## src/rtl/axi_rd_pkg.sv

```systemverilog
// Shared types and constants for the AXI read-port arbiter.
package axi_rd_pkg;

  localparam int unsigned AXI_LEN_W      = 8;
  localparam logic [1:0]  AXI_BURST_INCR = 2'd1;

  typedef enum logic [1:0] {
    IDLE = 2'd0,
    ADDR = 2'd1,
    DATA = 2'd2
  } arb_state_t;

endpackage

```

## src/rtl/axi_read_arbiter_picker.sv

```systemverilog
// Winner selection: port 0 has strict priority, ports 1..NUM_PORTS-1 rotate
// starting after rr_last.
//   req         : per-port request vector
//   rr_last     : last round-robin port granted (1..NUM_PORTS-1)
//   win_idx_c   : winning port index (valid only with win_valid_c)
//   win_valid_c : at least one request present
module rr_priority_picker #(
  parameter int unsigned NUM_PORTS = 3,
  parameter int unsigned IDX_W     = $clog2(NUM_PORTS)
) (
  input  logic [NUM_PORTS-1:0] req,
  input  logic [IDX_W-1:0]     rr_last,
  output logic [IDX_W-1:0]     win_idx_c,
  output logic                 win_valid_c
);

  logic [IDX_W-1:0] cand;

  always_comb begin
    win_idx_c   = '0;
    win_valid_c = 1'b0;
    cand        = '0;
    if (req[0]) begin
      win_valid_c = 1'b1;
    end else begin
      // Walk the rotation 1..NUM_PORTS-1 beginning just after rr_last.
      for (int unsigned k = 1; k < NUM_PORTS; k++) begin
        cand = IDX_W'(((32'(rr_last) + k - 1) % (NUM_PORTS - 1)) + 1);
        if (!win_valid_c && req[cand]) begin
          win_idx_c   = cand;
          win_valid_c = 1'b1;
        end
      end
    end
  end

endmodule

```

## src/rtl/axi_read_arbiter.sv

```systemverilog
// Shares one AXI4 read port (AR + R, no IDs) between NUM_PORTS masters.
// Port 0 has strict priority, the rest are round-robin; one burst in flight,
// grant held from AR acceptance until the R beat with last. Each burst's
// beat count is checked against its requested length.
//   clk, reset          : clock, synchronous active-high reset
//   s_ar_* / s_r_*      : upstream per-port AR and R channels
//   m_ar_* / m_r_*      : downstream shared AR and R channels
//   grant               : current owning port (registered)
//   busy                : burst in ADDR or DATA (registered)
//   len_err             : one-cycle pulse on burst length mismatch (registered)
module axi_read_arbiter
  import axi_rd_pkg::*;
#(
  parameter int unsigned NUM_PORTS = 3,
  parameter int unsigned ADDR_W    = 32,
  parameter int unsigned DATA_W    = 32
) (
  input  logic                           clk,
  input  logic                           reset,
  input  logic [NUM_PORTS-1:0]           s_ar_valid,
  output logic [NUM_PORTS-1:0]           s_ar_ready,
  input  logic [NUM_PORTS*ADDR_W-1:0]    s_ar_addr,
  input  logic [NUM_PORTS*8-1:0]         s_ar_len,
  input  logic [NUM_PORTS*2-1:0]         s_ar_burst,
  output logic [NUM_PORTS-1:0]           s_r_valid,
  input  logic [NUM_PORTS-1:0]           s_r_ready,
  output logic [DATA_W-1:0]              s_r_data,
  output logic                           s_r_last,
  output logic                           m_ar_valid,
  input  logic                           m_ar_ready,
  output logic [ADDR_W-1:0]              m_ar_addr,
  output logic [7:0]                     m_ar_len,
  output logic [1:0]                     m_ar_burst,
  input  logic                           m_r_valid,
  output logic                           m_r_ready,
  input  logic [DATA_W-1:0]              m_r_data,
  input  logic                           m_r_last,
  output logic [$clog2(NUM_PORTS)-1:0]   grant,
  output logic                           busy,
  output logic                           len_err
);

  localparam int unsigned IDX_W = $clog2(NUM_PORTS);

  arb_state_t           state, state_nxt;
  logic [IDX_W-1:0]     grant_nxt, rr_last, rr_last_nxt;
  logic [AXI_LEN_W-1:0] exp_len, exp_len_nxt, beat_cnt, beat_cnt_nxt;
  logic                 busy_nxt, len_err_nxt;
  logic [IDX_W-1:0]     win_idx_c;
  logic                 win_valid_c;

  rr_priority_picker #(
    .NUM_PORTS (NUM_PORTS),
    .IDX_W     (IDX_W)
  ) u_picker (
    .req         (s_ar_valid),
    .rr_last     (rr_last),
    .win_idx_c   (win_idx_c),
    .win_valid_c (win_valid_c)
  );

  // State and bookkeeping registers.
  always_ff @(posedge clk) begin
    if (reset) begin
      state    <= IDLE;
      grant    <= '0;
      rr_last  <= IDX_W'(NUM_PORTS - 1);
      exp_len  <= '0;
      beat_cnt <= '0;
      busy     <= 1'b0;
      len_err  <= 1'b0;
    end else begin
      state    <= state_nxt;
      grant    <= grant_nxt;
      rr_last  <= rr_last_nxt;
      exp_len  <= exp_len_nxt;
      beat_cnt <= beat_cnt_nxt;
      busy     <= busy_nxt;
      len_err  <= len_err_nxt;
    end
  end

  // Next-state logic and channel routing.
  always_comb begin
    state_nxt    = state;
    grant_nxt    = grant;
    rr_last_nxt  = rr_last;
    exp_len_nxt  = exp_len;
    beat_cnt_nxt = beat_cnt;
    len_err_nxt  = 1'b0;
    s_ar_ready   = '0;
    m_ar_valid   = 1'b0;
    m_ar_addr    = '0;
    m_ar_len     = '0;
    m_ar_burst   = '0;
    s_r_valid    = '0;
    m_r_ready    = 1'b0;
    s_r_data     = '0;
    s_r_last     = 1'b0;

    case (state)
      IDLE: begin
        if (win_valid_c) begin
          grant_nxt   = win_idx_c;
          exp_len_nxt = s_ar_len[32'(win_idx_c)*AXI_LEN_W +: AXI_LEN_W];
          // Port 0 sits outside the rotation and leaves it untouched.
          if (win_idx_c != '0) rr_last_nxt = win_idx_c;
          state_nxt   = ADDR;
        end
      end

      ADDR: begin
        m_ar_valid        = s_ar_valid[grant];
        m_ar_addr         = s_ar_addr[32'(grant)*ADDR_W +: ADDR_W];
        m_ar_len          = s_ar_len[32'(grant)*AXI_LEN_W +: AXI_LEN_W];
        m_ar_burst        = s_ar_burst[32'(grant)*2 +: 2];
        s_ar_ready[grant] = m_ar_ready;
        if (m_ar_valid && m_ar_ready) begin
          beat_cnt_nxt = '0;
          state_nxt    = DATA;
        end
      end

      DATA: begin
        s_r_valid[grant] = m_r_valid;
        m_r_ready        = s_r_ready[grant];
        s_r_data         = m_r_data;
        s_r_last         = m_r_last;
        if (m_r_valid && m_r_ready) begin
          // beat_cnt is the zero-based index of the beat being accepted.
          if (beat_cnt != '1) beat_cnt_nxt = beat_cnt + AXI_LEN_W'(1);
          if (m_r_last) begin
            len_err_nxt = (beat_cnt != exp_len);
            state_nxt   = IDLE;
          end else if (beat_cnt == exp_len) begin
            // Burst overran its length; keep routing until last arrives.
            len_err_nxt = 1'b1;
          end
        end
      end

      default: state_nxt = IDLE;
    endcase

    busy_nxt = (state_nxt != IDLE);
  end

endmodule
```

## config.mk

```make
export PLATFORM = ihp-sg13g2
export DESIGN_NAME = axi_read_arbiter
export DESIGN_NICKNAME = d
export VERILOG_FILES = /design/src/rtl/axi_rd_pkg.sv /design/src/rtl/axi_read_arbiter_picker.sv /design/src/rtl/axi_read_arbiter.sv
export SDC_FILE = /design/constraint.sdc
export NUM_CORES = 1
export LEC_CHECK = 0
export ABC_AREA = 1
export BUFFER_PORTS_ARGS = -buffer_cell sg13g2_buf_1
export CORE_ASPECT_RATIO = 0.5
export CORE_MARGIN = 25
export CORE_UTILIZATION = 44
export DETAILED_ROUTE_END_ITERATION = 10
export GPL_ROUTABILITY_DRIVEN = 0
export GPL_TIMING_DRIVEN = 0
export HOLD_SLACK_MARGIN = 0.1
export PLACE_DENSITY = 0.88
export SLEW_MARGIN = 0
export SYNTH_ARGS = -nofsm -noshare
export SYNTH_HDL_FRONTEND = slang
export SYNTH_SLANG_ARGS = --single-unit
export TNS_END_PERCENT = 100
```

## constraint.sdc

```tcl
create_clock -name clk -period 3.2 [get_ports clk]
set_input_delay 0.64 -clock clk [delete_from_list [all_inputs] [get_ports clk]]
set_output_delay 0.64 -clock clk [all_outputs]
set_load 0.02 [all_outputs]
```

## ihp-sg13g2_excerpts/config.mk

```make
# Excerpt of ihp-sg13g2/config.mk
# The design's config.mk overrides what is set with ?=.
export DONT_USE_CELLS += \
sg13g2_lgcp_1 \
sg13g2_sighold \
sg13g2_slgcp_1 \
sg13g2_dfrbp_2
export MIN_ROUTING_LAYER    ?= Metal2
export MAX_ROUTING_LAYER    ?= Metal5
```

## ihp-sg13g2_excerpts/tech.lef

```lef
# Excerpt of ihp-sg13g2/lef/sg13g2_tech.lef
LAYER Metal2
  TYPE ROUTING ;
  DIRECTION VERTICAL ;
  PITCH 0.48 ;
  WIDTH 0.20 ;
END Metal2
LAYER Metal3
  TYPE ROUTING ;
  DIRECTION HORIZONTAL ;
  PITCH 0.42 ;
  WIDTH 0.20 ;
END Metal3
LAYER Metal4
  TYPE ROUTING ;
  DIRECTION VERTICAL ;
  PITCH 0.48 ;
  WIDTH 0.20 ;
END Metal4
LAYER Metal5
  TYPE ROUTING ;
  DIRECTION HORIZONTAL ;
  PITCH 0.42 ;
  WIDTH 0.20 ;
END Metal5
# Excerpt of ihp-sg13g2/lef/sg13g2_stdcell.lef
SITE CoreSite
  CLASS CORE ;
  SIZE 0.48 BY 3.78 ;
END CoreSite
```

## ihp-sg13g2_excerpts/setRC.tcl

```tcl
# Excerpt of ihp-sg13g2/setRC.tcl
# kohm/um and pF/um, for estimates until the routed wires are extracted.
set_layer_rc -layer Metal2 -resistance 2.53519E-03 -capacitance 1.69121E-04
set_layer_rc -layer Metal3 -resistance 1.54329E-03 -capacitance 1.82832E-04
set_layer_rc -layer Metal4 -resistance 6.31424E-04 -capacitance 1.66454E-04
set_layer_rc -layer Metal5 -resistance 6.84051E-04 -capacitance 8.57431E-05
set_wire_rc -signal -resistance 2.07259E-03 -capacitance 1.73072E-04
set_wire_rc -clock -resistance 2.48603E-03 -capacitance 1.44812E-04
```

## ihp-sg13g2_excerpts/cells.lib

```liberty
/* Parts of the Liberty data used for synthesis and timing (excerpt, values as in the source). It
   holds, for a selection of cell families, the type with the most instances after synthesis (run
   1). Some cells of the worst setup path after synthesis (run 1) are included. Delay tables are
   given for some arcs of that path, cut to the rows and columns near its slews and loads. Where
   several tables fit an arc's edges, the slowest sets its delay; tables that set no delay on this
   path are left out. The other tables are samples, cut to their first index points. Other cells,
   attributes and tables are omitted. */
/* ihp-sg13g2/lib/sg13g2_stdcell_typ_1p20V_25C.lib */
library (sg13g2_stdcell_typ_1p20V_25C) {
  delay_model : table_lookup;
  capacitive_load_unit (1,pf);
  leakage_power_unit : "1pW";
  time_unit : "1ns";
  voltage_unit : "1V";
  nom_temperature : 25;
  nom_voltage : 1.2;
  operating_conditions (sg13g2_stdcell_typ_1p20V_25C) {
    process : 1;
    temperature : 25;
    voltage : 1.2;
  }
  power_lut_template (POWER_7x7ds1) {
    variable_1 : input_transition_time;
    variable_2 : total_output_net_capacitance;
  }
  lu_table_template (TIMING_DELAY_7x7ds1) {
    variable_1 : input_net_transition;
    variable_2 : total_output_net_capacitance;
  }
  cell (sg13g2_a21oi_1) {
    area : 9.072;
    cell_leakage_power : 114.477;
    pin (Y) {
      direction : "output";
      function : "!((A1*A2)+B1)";
      timing () {
        related_pin : "A1";
        timing_sense : negative_unate;
        timing_type : combinational;
        cell_rise (TIMING_DELAY_7x7ds1) {
          index_1 ("0.0186, 0.0966");
          index_2 ("0.001, 0.0234, 0.039");
          values ( \
            "0.0469102, 0.178703, 0.268736", \
            "0.0726478, 0.211162, 0.301619" \
          );
        }
      }
      internal_power () {
        related_pin : "B1";
        rise_power (POWER_7x7ds1) {
          index_1 ("0.0186, 0.0966, 0.174");
          index_2 ("0.001, 0.0234");
          values ( \
            "0.00220478, 0.00264468", \
            "0.00214634, 0.00240001", \
            "0.00229774, 0.00232475" \
          );
        }
      }
    }
    pin (A1) {
      direction : "input";
      capacitance : 0.00301392;
    }
    pin (A2) {
      direction : "input";
      capacitance : 0.00304949;
    }
    pin (B1) {
      direction : "input";
      capacitance : 0.00287829;
    }
  }
  cell (sg13g2_a22oi_1) {
    area : 10.8486;
    pin (Y) {
      direction : "output";
      function : "!((A1*A2)+(B1*B2))";
      timing () {
        related_pin : "B2";
        timing_sense : negative_unate;
        timing_type : combinational;
        when : "(A1 * !A2)";
        cell_fall (TIMING_DELAY_7x7ds1) {
          index_1 ("0.0186, 0.0966, 0.174, 0.3294");
          index_2 ("0.001, 0.0234");
          values ( \
            "0.0346027, 0.128508", \
            "0.0598503, 0.170419", \
            "0.0741788, 0.206527", \
            "0.0935818, 0.263053" \
          );
        }
      }
    }
    pin (A1) {
      direction : "input";
      capacitance : 0.00310361;
    }
    pin (A2) {
      direction : "input";
      capacitance : 0.00309569;
    }
    pin (B1) {
      direction : "input";
      capacitance : 0.00303787;
    }
    pin (B2) {
      direction : "input";
      capacitance : 0.00301539;
    }
  }
  cell (sg13g2_buf_1) {
    area : 7.2576;
    pin (X) {
      direction : "output";
      function : "A";
      timing () {
        related_pin : "A";
        timing_sense : positive_unate;
        timing_type : combinational;
        cell_rise (TIMING_DELAY_7x7ds1) {
          index_1 ("0.0186, 0.0966, 0.174");
          index_2 ("0.0234, 0.039");
          values ( \
            "0.115315, 0.158891", \
            "0.149228, 0.192875", \
            "0.170779, 0.214343" \
          );
        }
      }
    }
    pin (A) {
      direction : "input";
      capacitance : 0.00226339;
    }
  }
  cell (sg13g2_dfrbpq_1) {
    area : 48.9888;
    pin (Q) {
      direction : "output";
      function : "IQ";
      timing () {
        related_pin : "CLK";
        timing_sense : non_unate;
        timing_type : rising_edge;
        cell_rise (TIMING_DELAY_7x7ds1) {
          index_1 ("0.0186, 0.0966");
          index_2 ("0.0234, 0.039, 0.0648");
          values ( \
            "0.221556, 0.264872, 0.336742", \
            "0.259702, 0.303134, 0.374646" \
          );
        }
      }
    }
    pin (CLK) {
      direction : "input";
      capacitance : 0.00276968;
    }
    pin (D) {
      direction : "input";
      capacitance : 0.00141962;
    }
    pin (RESET_B) {
      direction : "input";
      capacitance : 0.00508666;
    }
    ff (IQ,IQN) {
      clear : "RESET_B'";
      clocked_on : "CLK";
      next_state : "D";
    }
  }
  cell (sg13g2_inv_1) {
    area : 5.4432;
    cell_leakage_power : 63.0032;
    pin (Y) {
      direction : "output";
      function : "!(A)";
      timing () {
        related_pin : "A";
        timing_sense : negative_unate;
        timing_type : combinational;
        cell_fall (TIMING_DELAY_7x7ds1) {
          index_1 ("0.0966, 0.174, 0.3294");
          index_2 ("0.001, 0.0234");
          values ( \
            "0.0396842, 0.11785", \
            "0.0504068, 0.151895", \
            "0.0639681, 0.20284" \
          );
        }
      }
    }
    pin (A) {
      direction : "input";
      capacitance : 0.00286745;
    }
  }
  cell (sg13g2_nand2_1) {
    area : 7.2576;
    cell_leakage_power : 81.2456;
    pin (Y) {
      direction : "output";
      function : "!(A*B)";
    }
    pin (A) {
      direction : "input";
      capacitance : 0.00288593;
    }
    pin (B) {
      direction : "input";
      capacitance : 0.00297812;
    }
  }
  cell (sg13g2_nor2_1) {
    area : 7.2576;
    pin (Y) {
      direction : "output";
      function : "!(A+B)";
      timing () {
        related_pin : "B";
        timing_sense : negative_unate;
        timing_type : combinational;
        cell_rise (TIMING_DELAY_7x7ds1) {
          index_1 ("0.0186, 0.0966, 0.174");
          index_2 ("0.001, 0.0234, 0.039");
          values ( \
            "0.0354437, 0.167884, 0.257977", \
            "0.0583183, 0.203188, 0.293381", \
            "0.0706742, 0.236449, 0.327929" \
          );
        }
      }
    }
    pin (A) {
      direction : "input";
      capacitance : 0.00304068;
    }
    pin (B) {
      direction : "input";
      capacitance : 0.00291906;
    }
  }
  cell (sg13g2_nor2b_1) {
    area : 9.072;
    cell_leakage_power : 130.258;
    pin (Y) {
      direction : "output";
      function : "!(A+!B_N)";
    }
    pin (A) {
      direction : "input";
      capacitance : 0.00292348;
    }
    pin (B_N) {
      direction : "input";
      capacitance : 0.00226593;
    }
  }
}
```

# [After elaboration in Yosys (flattened, before gate mapping)]
# Cells that the tools add are included.
[word_totals] ff_bits=23 in_bits=169 output_inout_bits=87 wordCells=84
[classes] add_sub_neg=7 order_cmp=4 eq_ne=8 shifts=4 mux=37 bitwise=4 n_reduce_logical=13
[ops] operator="$shiftx 96x8->32" count=1
[ops] operator="$mux 32" count=2
[ops] operator="$shiftx 24x6->8" count=2
[ops] operator="$mux 8" count=4
[ops] operator="$mux 2" count=8
[ops] operator="$pmux 8 s2" count=1
[ops] operator="$mux 1" count=14
[ops] operator="$lt 2x3->1 const B" count=3
[ops] operator="$add 8x1->8 const B" count=1
[ops] operator="$bmux 1 s2" count=4
[ops] operator="$eq 8x8->1" count=1
[ops] operator="$ne 8x8->1" count=1
[ops] operator="$ne 8x8->1 const B" count=1
[ops] operator="$and 3x3->3" count=2
[ops] operator="$mux 3" count=2
[ops] operator="$ne 2x2->1 const B" count=3
[ops] operator="$pmux 2 s3" count=1
[ops] operator="$reduce_bool 2->1" count=3
[ops] operator="$shiftx 6x4->2" count=1
[ops] operator="$add 1x1->2 const B" count=2
[ops] operator="$logic_and 1x1->1" count=4
[ops] operator="$reduce_and 4->1" count=1
[ops] operator="$reduce_and 3->1" count=1
[ops] operator="$reduce_or 3->1" count=1
[ops] operator="10 further kinds" count=13

# [Longest topological paths before layout]
# Gate-level depths: netlist (run 1).
[logic_depth] ltp_word=14 depth_mapped=11

# [Hierarchy]
# From an unflattened synthesis (run 1), not the netlist that was laid out.
[hier_totals] cells_unflattened=403 hier_area_um2=4438.1
[by_module_without_submodules] mod="axi_read_arbiter" instances=1 cells_per_inst=393 area_each_um2=4340.1 seq_area_each_um2=1175.7
[by_module_without_submodules] mod="rr_priority_picker" instances=1 cells_per_inst=10 area_each_um2=98.0 seq_area_each_um2=0.0

# [Worst setup path after synthesis (run 1)]
# OpenSTA, ideal clock, no wires.
[synth_timing] kind="register to output" startpoint="reg grant[0]" endpoint="out m_ar_addr[18]" t_arrival_ns=1.018 required_time_ns=2.560 setup_slack_ns=1.542 stages_incl_launch_ff=7 n_path_buf=2 path_cell_list="dfrbpq_1 > inv_1 > nor2_1 > buf_1 > buf_1 > a22oi_1 > a21oi_1"
[synth_between] elab_chain_cells=2
[synth_rtl] element="start: declaration" line_no="axi_read_arbiter.sv:38" text="output logic [$clog2(NUM_PORTS)-1:0] grant,"
[synth_rtl] element="start signal: assignment" line_no="axi_read_arbiter.sv:74" text="grant <= grant_nxt;"
[synth_rtl] element="$shiftx 96x8->32" line_no="axi_read_arbiter.sv:114" text="m_ar_addr = s_ar_addr[32'(grant)*ADDR_W +: ADDR_W];"
[synth_rtl] element="$mux 32" line_no="axi_read_arbiter.sv:101" text="case (state)"
[synth_rtl] element="end: declaration" line_no="axi_read_arbiter.sv:31" text="output logic [ADDR_W-1:0] m_ar_addr,"
# No other way between the ends.

# [Final worst setup path (run 1)]
[layout_timing] startpoint="reg grant[0]" endpoint="out m_ar_addr[31]"
# The elaborated chain is that of the path after synthesis.

# [Use of the excerpt's cells after synthesis (run 1)]
[synth_cell_usage] lib_cell="nand2_1" count=68 total_area_um2=493.5
[synth_cell_usage] lib_cell="a21oi_1" count=66 total_area_um2=598.8
[synth_cell_usage] lib_cell="a22oi_1" count=39 total_area_um2=423.1
[synth_cell_usage] lib_cell="nor2b_1" count=39 total_area_um2=353.8
[synth_cell_usage] lib_cell="nor2_1" count=30 total_area_um2=217.7
[synth_cell_usage] lib_cell="inv_1" count=27 total_area_um2=147.0
[synth_cell_usage] lib_cell="buf_1" count=26 total_area_um2=188.7
[synth_cell_usage] lib_cell="dfrbpq_1" count=23 total_area_um2=1126.7
[synth_cell_usage] lib_cell="other types (17)" count=77 total_area_um2=796.5
[synth_cell_usage] lib_cell="all cells" count=395 total_area_um2=4345.8

# [Worst setup path after synthesis (run 1), arc by arc]
# OpenSTA, ideal clock, no wires.
[synth_launch] kind="register to output" launch_clock_arrival_ns=0.0000
[synth_arcs] lib_cell="dfrbpq_1" pins="CLK->Q" edges="rise->rise" input_slew_ns=0.0000 fanout=4 output_load_pF=0.0289 cell_delay_ns=0.2278 t_out_ns=0.2278
[synth_arcs] lib_cell="inv_1" pins="A->Y" edges="rise->fall" input_slew_ns=0.1252 fanout=2 output_load_pF=0.0059 cell_delay_ns=0.0626 t_out_ns=0.2903
[synth_arcs] lib_cell="nor2_1" pins="B->Y" edges="fall->rise" input_slew_ns=0.0438 fanout=5 output_load_pF=0.0134 cell_delay_ns=0.1181 t_out_ns=0.4084
[synth_arcs] lib_cell="buf_1" pins="A->X" edges="rise->rise" input_slew_ns=0.1319 fanout=10 output_load_pF=0.0292 cell_delay_ns=0.1753 t_out_ns=0.5838
[synth_arcs] lib_cell="buf_1" pins="A->X" edges="rise->rise" input_slew_ns=0.1277 fanout=10 output_load_pF=0.0308 cell_delay_ns=0.1785 t_out_ns=0.7623
[synth_arcs] lib_cell="a22oi_1" pins="B2->Y" edges="rise->fall" input_slew_ns=0.1340 fanout=1 output_load_pF=0.0030 cell_delay_ns=0.0778 t_out_ns=0.8401
[synth_arcs] lib_cell="a21oi_1" pins="A1->Y" edges="fall->rise" input_slew_ns=0.0670 fanout=1 output_load_pF=0.0200 cell_delay_ns=0.1782 t_out_ns=1.0183
[synth_path_end] t_arrival_ns=1.0183 required_time_ns=2.5600 setup_slack_ns=1.5417

==> results of run 1 <==
-- cell type report --
| cell class | instances | area, um2 |
|---|---|---|
| Buffer | 30 | 230 |
| Tie cell | 23 | 167 |
| Sequential cell | 23 | 1130 |
| Fill cell | 528 | 2810 |
| Clock buffer | 5 | 118 |
| Clock inverter | 1 | 5.44 |
| Timing Repair Buffer | 285 | 2070 |
| Inverter | 27 | 147 |
| Multi-Input combinational cell | 314 | 2840 |
-- power groups by stage --
| stage | combinational, mW | sequential [mW] | clock, mW |
|---|---|---|---|
| after global routing | 0.387 | 0.431 | 0.200 |
| after floorplan | 0.200 | 0.431 | 0 |
| after global placement | 0.325 | 0.432 | 0 |
| after CTS | 0.348 | 0.429 | 0.188 |
| final | 0.352 | 0.429 | 0.183 |
| after detailed placement | 0.346 | 0.433 | 0 |
-- synthesized netlist by cell type --
library cell,instances,area (um2)
nand2_1,68,494
a21oi_1,66,599
a22oi_1,39,423
nor2b_1,39,354
nor2_1,30,218
inv_1,27,147
buf_1,26,189
dfrbpq_1,23,1130
nand3_1,16,145
o21ai_1,13,118
nand2b_1,11,99.8
xor2_1,8,116
nor3_1,7,63.5
a221oi_1,4,58.1
and2_1,3,27.2
buf_2,3,27.2
nand2_2,3,32.7
nor4_1,2,21.8
a21o_1,1,12.7
buf_4,1,14.5
nand4_1,1,10.9
nor2_2,1,10.9
nor3_2,1,16.3
tiehi,1,7.26
xnor2_1,1,14.5
-- stage by stage --
| stage | instances | worst slack, ns | cell area, um2 | power, mW | utilization |
|---|---|---|---|---|---|
| CTS | 708 | 0.979 | 6700 | 0.965 | 0.705 |
| global placement | 672 | 1.29 | 6360 | 0.757 | 0.669 |
| global route | 708 | 0.823 | 6700 | 1.02 | 0.705 |
| finish | 708 | 0.954 | 6700 | 0.964 | 0.705 |
| detailed placement | 702 | 1.14 | 6580 | 0.779 | 0.692 |
| floorplan | 417 | 1.54 | 4510 | 0.631 | - |
-- logic make-up (layout without fill, tap and decap cells) --
family,Yosys count,count (layout)
flip-flops,23,23
buffers and inverters,57,348
AO/OA/AOI/OAI,123,123
XOR/XNOR,9,9
AND/OR/NAND/NOR,182,182
other,1,23
-- worst max-delay path by stage --
| stage | startpoint | endpoint | slack [ns] |
|---|---|---|---|
| 2_1_floorplan | grant[0] | m_ar_addr[18] | 1.54 |
| 6_report | grant[0] | m_ar_addr[31] | 0.95 |
| 4_1_cts | grant[0] | m_ar_addr[31] | 0.98 |
| 3_5_place_dp | grant[0] | m_ar_addr[31] | 1.14 |
| 3_3_place_gp | grant[0] | m_ar_addr[18] | 1.29 |
| 5_1_grt | grant[0] | m_ar_addr[31] | 0.82 |
-- metal layers --
layer / vias up / GRT usage / wire, um
Metal1: 1962 / - / -
Metal2: 1667 / 0.250 / 9400
Metal3: 80 / 0.172 / 8800
Metal4: 0 / 0.00120 / 328
Metal5: - / 0 / 0
-- state kept, by name, indices dropped and copies added, names as in the netlist --
name	flops
state	2
busy	1
len_err	1
beat_cnt	8
rr_last	1
grant	2
exp_len	8
-- worst max-delay path, stage by stage (launching register included) --
cell and delay, ns:
dfrbpq_1 0.20, inv_1 0.06, nor2_1 0.19, buf_1 0.16
buf_1 0.18, buf_1 0.15, buf_1 0.18, nand2_1 0.08
a21oi_1 0.10, buf_1 0.16
==> reports/qor.yml, run 1 <==
clock_network:
  cts_setup_buffers: 0
  ctsResizeCount: 0
  cts_sinks: 23
  cts_tree: "done"
  cts-buffers-inserted: 5
  clockRootBuffer: "buf_8"
  cts_max_level: 2
  clk_latency_ns: 0.14
  clk_path_buf_depth: 2
  clk_pin_slew_worst_paths_ns: 0.03
  hold_buffers: 0
worst_setup_path:
  r2r_end: "beat_cnt[4]"
  ff2ff_path_depth: 10
  crit_path_end_kind: "primary output"
  rrSetupSlack_ns: 1.65
  worstPathRequired_ns: 2.56
  worst_setup_path_start_kind: "flip-flop"
  crit_type: "flip-flop to primary output"
  critical_path.max_fanout: 8
  r2r_start: "grant[1]"
  critPathArrivalTime_ns: 1.61
final_layout:
  final_common_cell: "buf_1"
  diodes: 0
  mostFrequentLayoutCells: "311 x buf_1, 68 x nand2_1, 66 x a21oi_1"
  layout-drive-gt1-share: 0.0198
  layout.nets: 878
  area_delta_synth_final_pct: 54.1
logic_synthesis:
  syn_avg_cell_area_um2: 11.0
  synth_compound_area_frac: 0.279
  ys_seq_elements: 23
  synth_comb_area_leader: "simple AND/OR/NAND/NOR gates"
  ys_seq_area_frac: 0.259
  yosys_warnings: 1
  synth_xor_area_frac: 0.0301
  netlist_area_um2: 4350
  muxShareOfSynthArea: 0
  synth_cell_type_count: 25
  syn-instance-count: 395
  synth_simple_gate_area_frac: 0.344
drt:
  drc_errors: 0
  firstDrtPassIters: 4
  vias: 3709
  drtIter0Drc: 235
  finalWirelength_um: 18500
  ant_nets: 0
  wl_per_cell_um: 26.2
  via_per_inst: 5.24
sta:
  setup_viol: 0
  tns_ns: 0
  slew-limit-headroom: 0.891
  post-route-period-util: 0.702
  hold_slack_ns: 0.331
  hold_viol: 0
  max_freq_mhz: 445
  drv_slew: 0
  drv_fanout: 0
  rsz0062_at_grt: "false"
  fin_worst_skew_ns: 0.00284
  min_period_ns: 2.25
  tightestPinTransition_ns: 0.273
global_routing:
  grt_pass1_vias: 3685
  grt_max_degree: 9
  grt_pass1_wl_um: 26700
  antenna_found_initial: 0
  grt.total_usage: 0.103
  grt.overflow.total: 0
die:
  core_um2: 9500
  n_tap_cell: 0
  fp.dieH_um: 120
  die_area_um2: 22900
  io_pins: 256
  start_util: 0.457
  fp.dieW_um: 191
  placementRows: 18
min_path:
  hold_depth: 2
  worstHoldEndpoint: "beat_cnt[7]"
  hold_path_startpoint: "beat_cnt[7]"
  min_path_type: "flip-flop to flip-flop"
power_and_ir_drop:
  vdd_drop_max_mv: 1.54
  power_frac_clock: 0.190
  p_leak_nw: 203
  power.switching_uw: 293
  p_int_uw: 671
  power_density_nw_per_um2: 144
  swShare: 0.304
  power_frac_comb: 0.365
  p_seq_frac: 0.446
run_status:
  status: "finished clean"
flow_run:
  cap_violations: 0
placement:
  io_buffer_count: 255
  dpl.hpwl_um: 16800
No activity file was read; power rests on OpenSTA's default activity.
==> run 2, diff against run 1 <==
--- a/config.mk
+++ b/config.mk
@@ -9,12 +9,12 @@
 export BUFFER_PORTS_ARGS = -buffer_cell sg13g2_buf_1
 export CORE_ASPECT_RATIO = 0.5
 export CORE_MARGIN = 25
-export CORE_UTILIZATION = 44
+export CORE_UTILIZATION = 40
 export DETAILED_ROUTE_END_ITERATION = 10
 export GPL_ROUTABILITY_DRIVEN = 0
 export GPL_TIMING_DRIVEN = 0
 export HOLD_SLACK_MARGIN = 0.1
-export PLACE_DENSITY = 0.88
+export PLACE_DENSITY = 0.81
 export SLEW_MARGIN = 0
 export SYNTH_ARGS = -nofsm -noshare
 export SYNTH_HDL_FRONTEND = slang
==> constraint.sdc (replaced) <==
create_clock -name clk -period 2.1 [get_ports clk]
set_input_delay 0.42 -clock clk [delete_from_list [all_inputs] [get_ports clk]]
set_output_delay 0.42 -clock clk [all_outputs]
set_load 0.02 [all_outputs]
==> run 2 against run 1 <==
Compared with the run above:
- register-to-register slack worse by 1.1 ns
- routed wire length down 1.4%
- critical path depth unchanged
- total power up 53%
- utilization down 6.9 points
- combinational power up 51%
- setup slack worse by 0.78 ns
- clock skew down 0.0011 ns
- critical path type unchanged
- critical endpoint is now m_ar_addr[30]
- largest power group unchanged
- highest routed layer is now Metal5
==> reports/qor.yml, run 2 (synthesis gave the netlist of run 1 again) <==
power_and_ir_drop:
  p_leak_nw: 266  # +31%
  total_power_mw: 1.47  # +53%
  vdd_drop_max_mv: 3.70  # +140%
  power_density_nw_per_um2: 220  # +53%
run_status:
  status: "finished clean"
worst_setup_path:
  critical_path.max_fanout: 8  # unchanged
  crit_type: "flip-flop to primary output"
  crit_path_end_kind: "primary output"
  critPathArrivalTime_ns: 1.51  # -0.10 ns
  r2r_start: "grant[1]"
  worstPathRequired_ns: 1.68  # -0.88 ns
  ff2ff_path_depth: 10  # unchanged
  worst_setup_path_start_kind: "flip-flop"
  r2r_end: "beat_cnt[4]"
  rrSetupSlack_ns: 0.54  # -1.11 ns
placement:
  placed_cells: 702  # unchanged
  dpl.hpwl_um: 16400  # -2.2%
  io_buffer_count: 255  # unchanged
sta:
  drv_slew: 0  # unchanged
  slew-limit-headroom: 0.895  # +0.00407
  post-route-period-util: 0.919
  drv_fanout: 0  # unchanged
  min_period_ns: 1.93
  max_freq_mhz: 518
  setup_viol: 0  # unchanged
  hold_viol: 0  # unchanged
  tightestPinTransition_ns: 0.263  # -0.0102 ns
  fin_worst_skew_ns: 0.00178  # -0.00106 ns
  tns_ns: 0  # unchanged
  rsz0062_at_grt: "false"
clock_network:
  cts_tree: "done"
  clockRootBuffer: "buf_8"
  hold_buffers: 0  # unchanged
  clk_path_buf_depth: 2  # unchanged
  cts_sinks: 23  # unchanged
  clk_pin_slew_worst_paths_ns: 0.03  # about the same
  cts_max_level: 2  # unchanged
  cts-buffers-inserted: 5  # unchanged
  clk_latency_ns: 0.14  # about the same
drt:
  ant_nets: 0  # unchanged
  vias: 3698  # -0.30%
  drc_errors: 0  # unchanged
  firstDrtPassIters: 6  # +2
  via_per_inst: 5.22  # -0.30%
  wl_per_cell_um: 25.8  # -1.4%
  finalWirelength_um: 18300  # -1.4%
  drtIter0Drc: 165  # -30%
die:
  start_util: 0.412  # -0.0453
  fp.dieW_um: 197  # +3.6%
  placementRows: 19  # +1
  io_pins: 256  # unchanged
  n_tap_cell: 0  # unchanged
  fp.dieH_um: 124  # +2.9%
  core_um2: 10500  # +11%
  die_area_um2: 24400  # +6.6%
global_routing:
  grt_max_degree: 9  # unchanged
  grt_pass1_vias: 3616  # -1.9%
  antenna_found_initial: 0  # unchanged
  grt.total_usage: 0.0940  # -0.00926
  grt_pass1_wl_um: 26100  # -2.2%
  grt.overflow.total: 0  # unchanged
final_layout:
  top_regs: "beat_cnt x8, exp_len x8"
  area_delta_synth_final_pct: 54.2  # about the same
  layout-drive-gt1-share: 0.0212  # +0.00141
  final_common_cell: "buf_1"
  final_cell_count_no_fill: 708  # unchanged
  n_fill_cell: 607  # +15%
  diodes: 0  # unchanged
  mostFrequentLayoutCells: "311 x buf_1, 68 x nand2_1, 66 x a21oi_1"
  final_util: 0.635  # -0.0695
  layout.nets: 878  # unchanged
min_path:
  min_path_type: "flip-flop to flip-flop"
  worstHoldEndpoint: "beat_cnt[7]"
  hold_path_startpoint: "beat_cnt[7]"
  hold_depth: 2  # unchanged
flow_run:
  cap_violations: 0  # unchanged
run 2: cell count changes in the layout (fill, tap and decap cells not counted):
cell / previous run / this run
nor2_1: 30 / 29
nor2_2: 1 / 2
run 2: worst max-delay path by stage:
stage	endpoint	depth (start not counted)	start	slack, ns
after floorplan	m_ar_addr[18]	6	grant[0]	0.66
after global placement	m_ar_addr[18]	7	grant[0]	0.40
after detailed placement	m_ar_addr[30]	9	grant[0]	0.28
after CTS	m_ar_addr[30]	9	grant[0]	0.10
after global routing	m_ar_addr[9]	9	grant[0]	0.03
final	m_ar_addr[30]	9	grant[0]	0.17
run 2: metal layers:
layer,GRT usage,wire length (um)
Metal2,0.229,9150
Metal3,0.153,8480
Metal4,0.00216,636
Metal5,0,1
run 2: report_power, final:
group	internal [mW]	total, mW	switching (mW)
Clock	0.177	0.289	0.111
Combinational	0.208	0.532	0.324
Sequential	0.637	0.654	0.0172
Total	1.02	1.47	0.452
run 2: cell type report:
cell class | instances | area (um2) | share of cell area
Inverter | 27 | 147 | 0.0219
Buffer | 30 | 230 | 0.0344
Clock buffer | 5 | 118 | 0.0176
Tie cell | 23 | 167 | 0.0249
Multi-Input combinational cell | 314 | 2840 | 0.424
Clock inverter | 1 | 5.44 | 0.000812
Sequential cell | 23 | 1130 | 0.168
Timing Repair Buffer | 285 | 2070 | 0.309
run 2: through the flow:
stage / setup WS [ns] / hold slack, ns / instance area (um2)
2_1_floorplan: 0.662 / 0.290 / 4510
3_3_place_gp: 0.397 / 0.309 / 6360
3_5_place_dp: 0.276 / 0.307 / 6580
4_1_cts: 0.102 / 0.316 / 6700
5_1_grt: 0.0350 / 0.336 / 6700
6_report: 0.170 / 0.315 / 6700
run 2: worst max-delay path: stages, from the launching register on:
cell and delay, ns:
dfrbpq_1 0.21, inv_1 0.07, nor2_2 0.12, buf_1 0.12, buf_1 0.18, buf_1 0.14
buf_1 0.18, nand2_1 0.10, a21oi_1 0.10, buf_1 0.15
run 2: repair_timing:
action | in CTS | in global routing
setup buffers | 0 | 0
setup endpoints to repair | 0 | 7
endpoints found under the hold margin | 0 | 0
gates resized for setup | 0 | 1
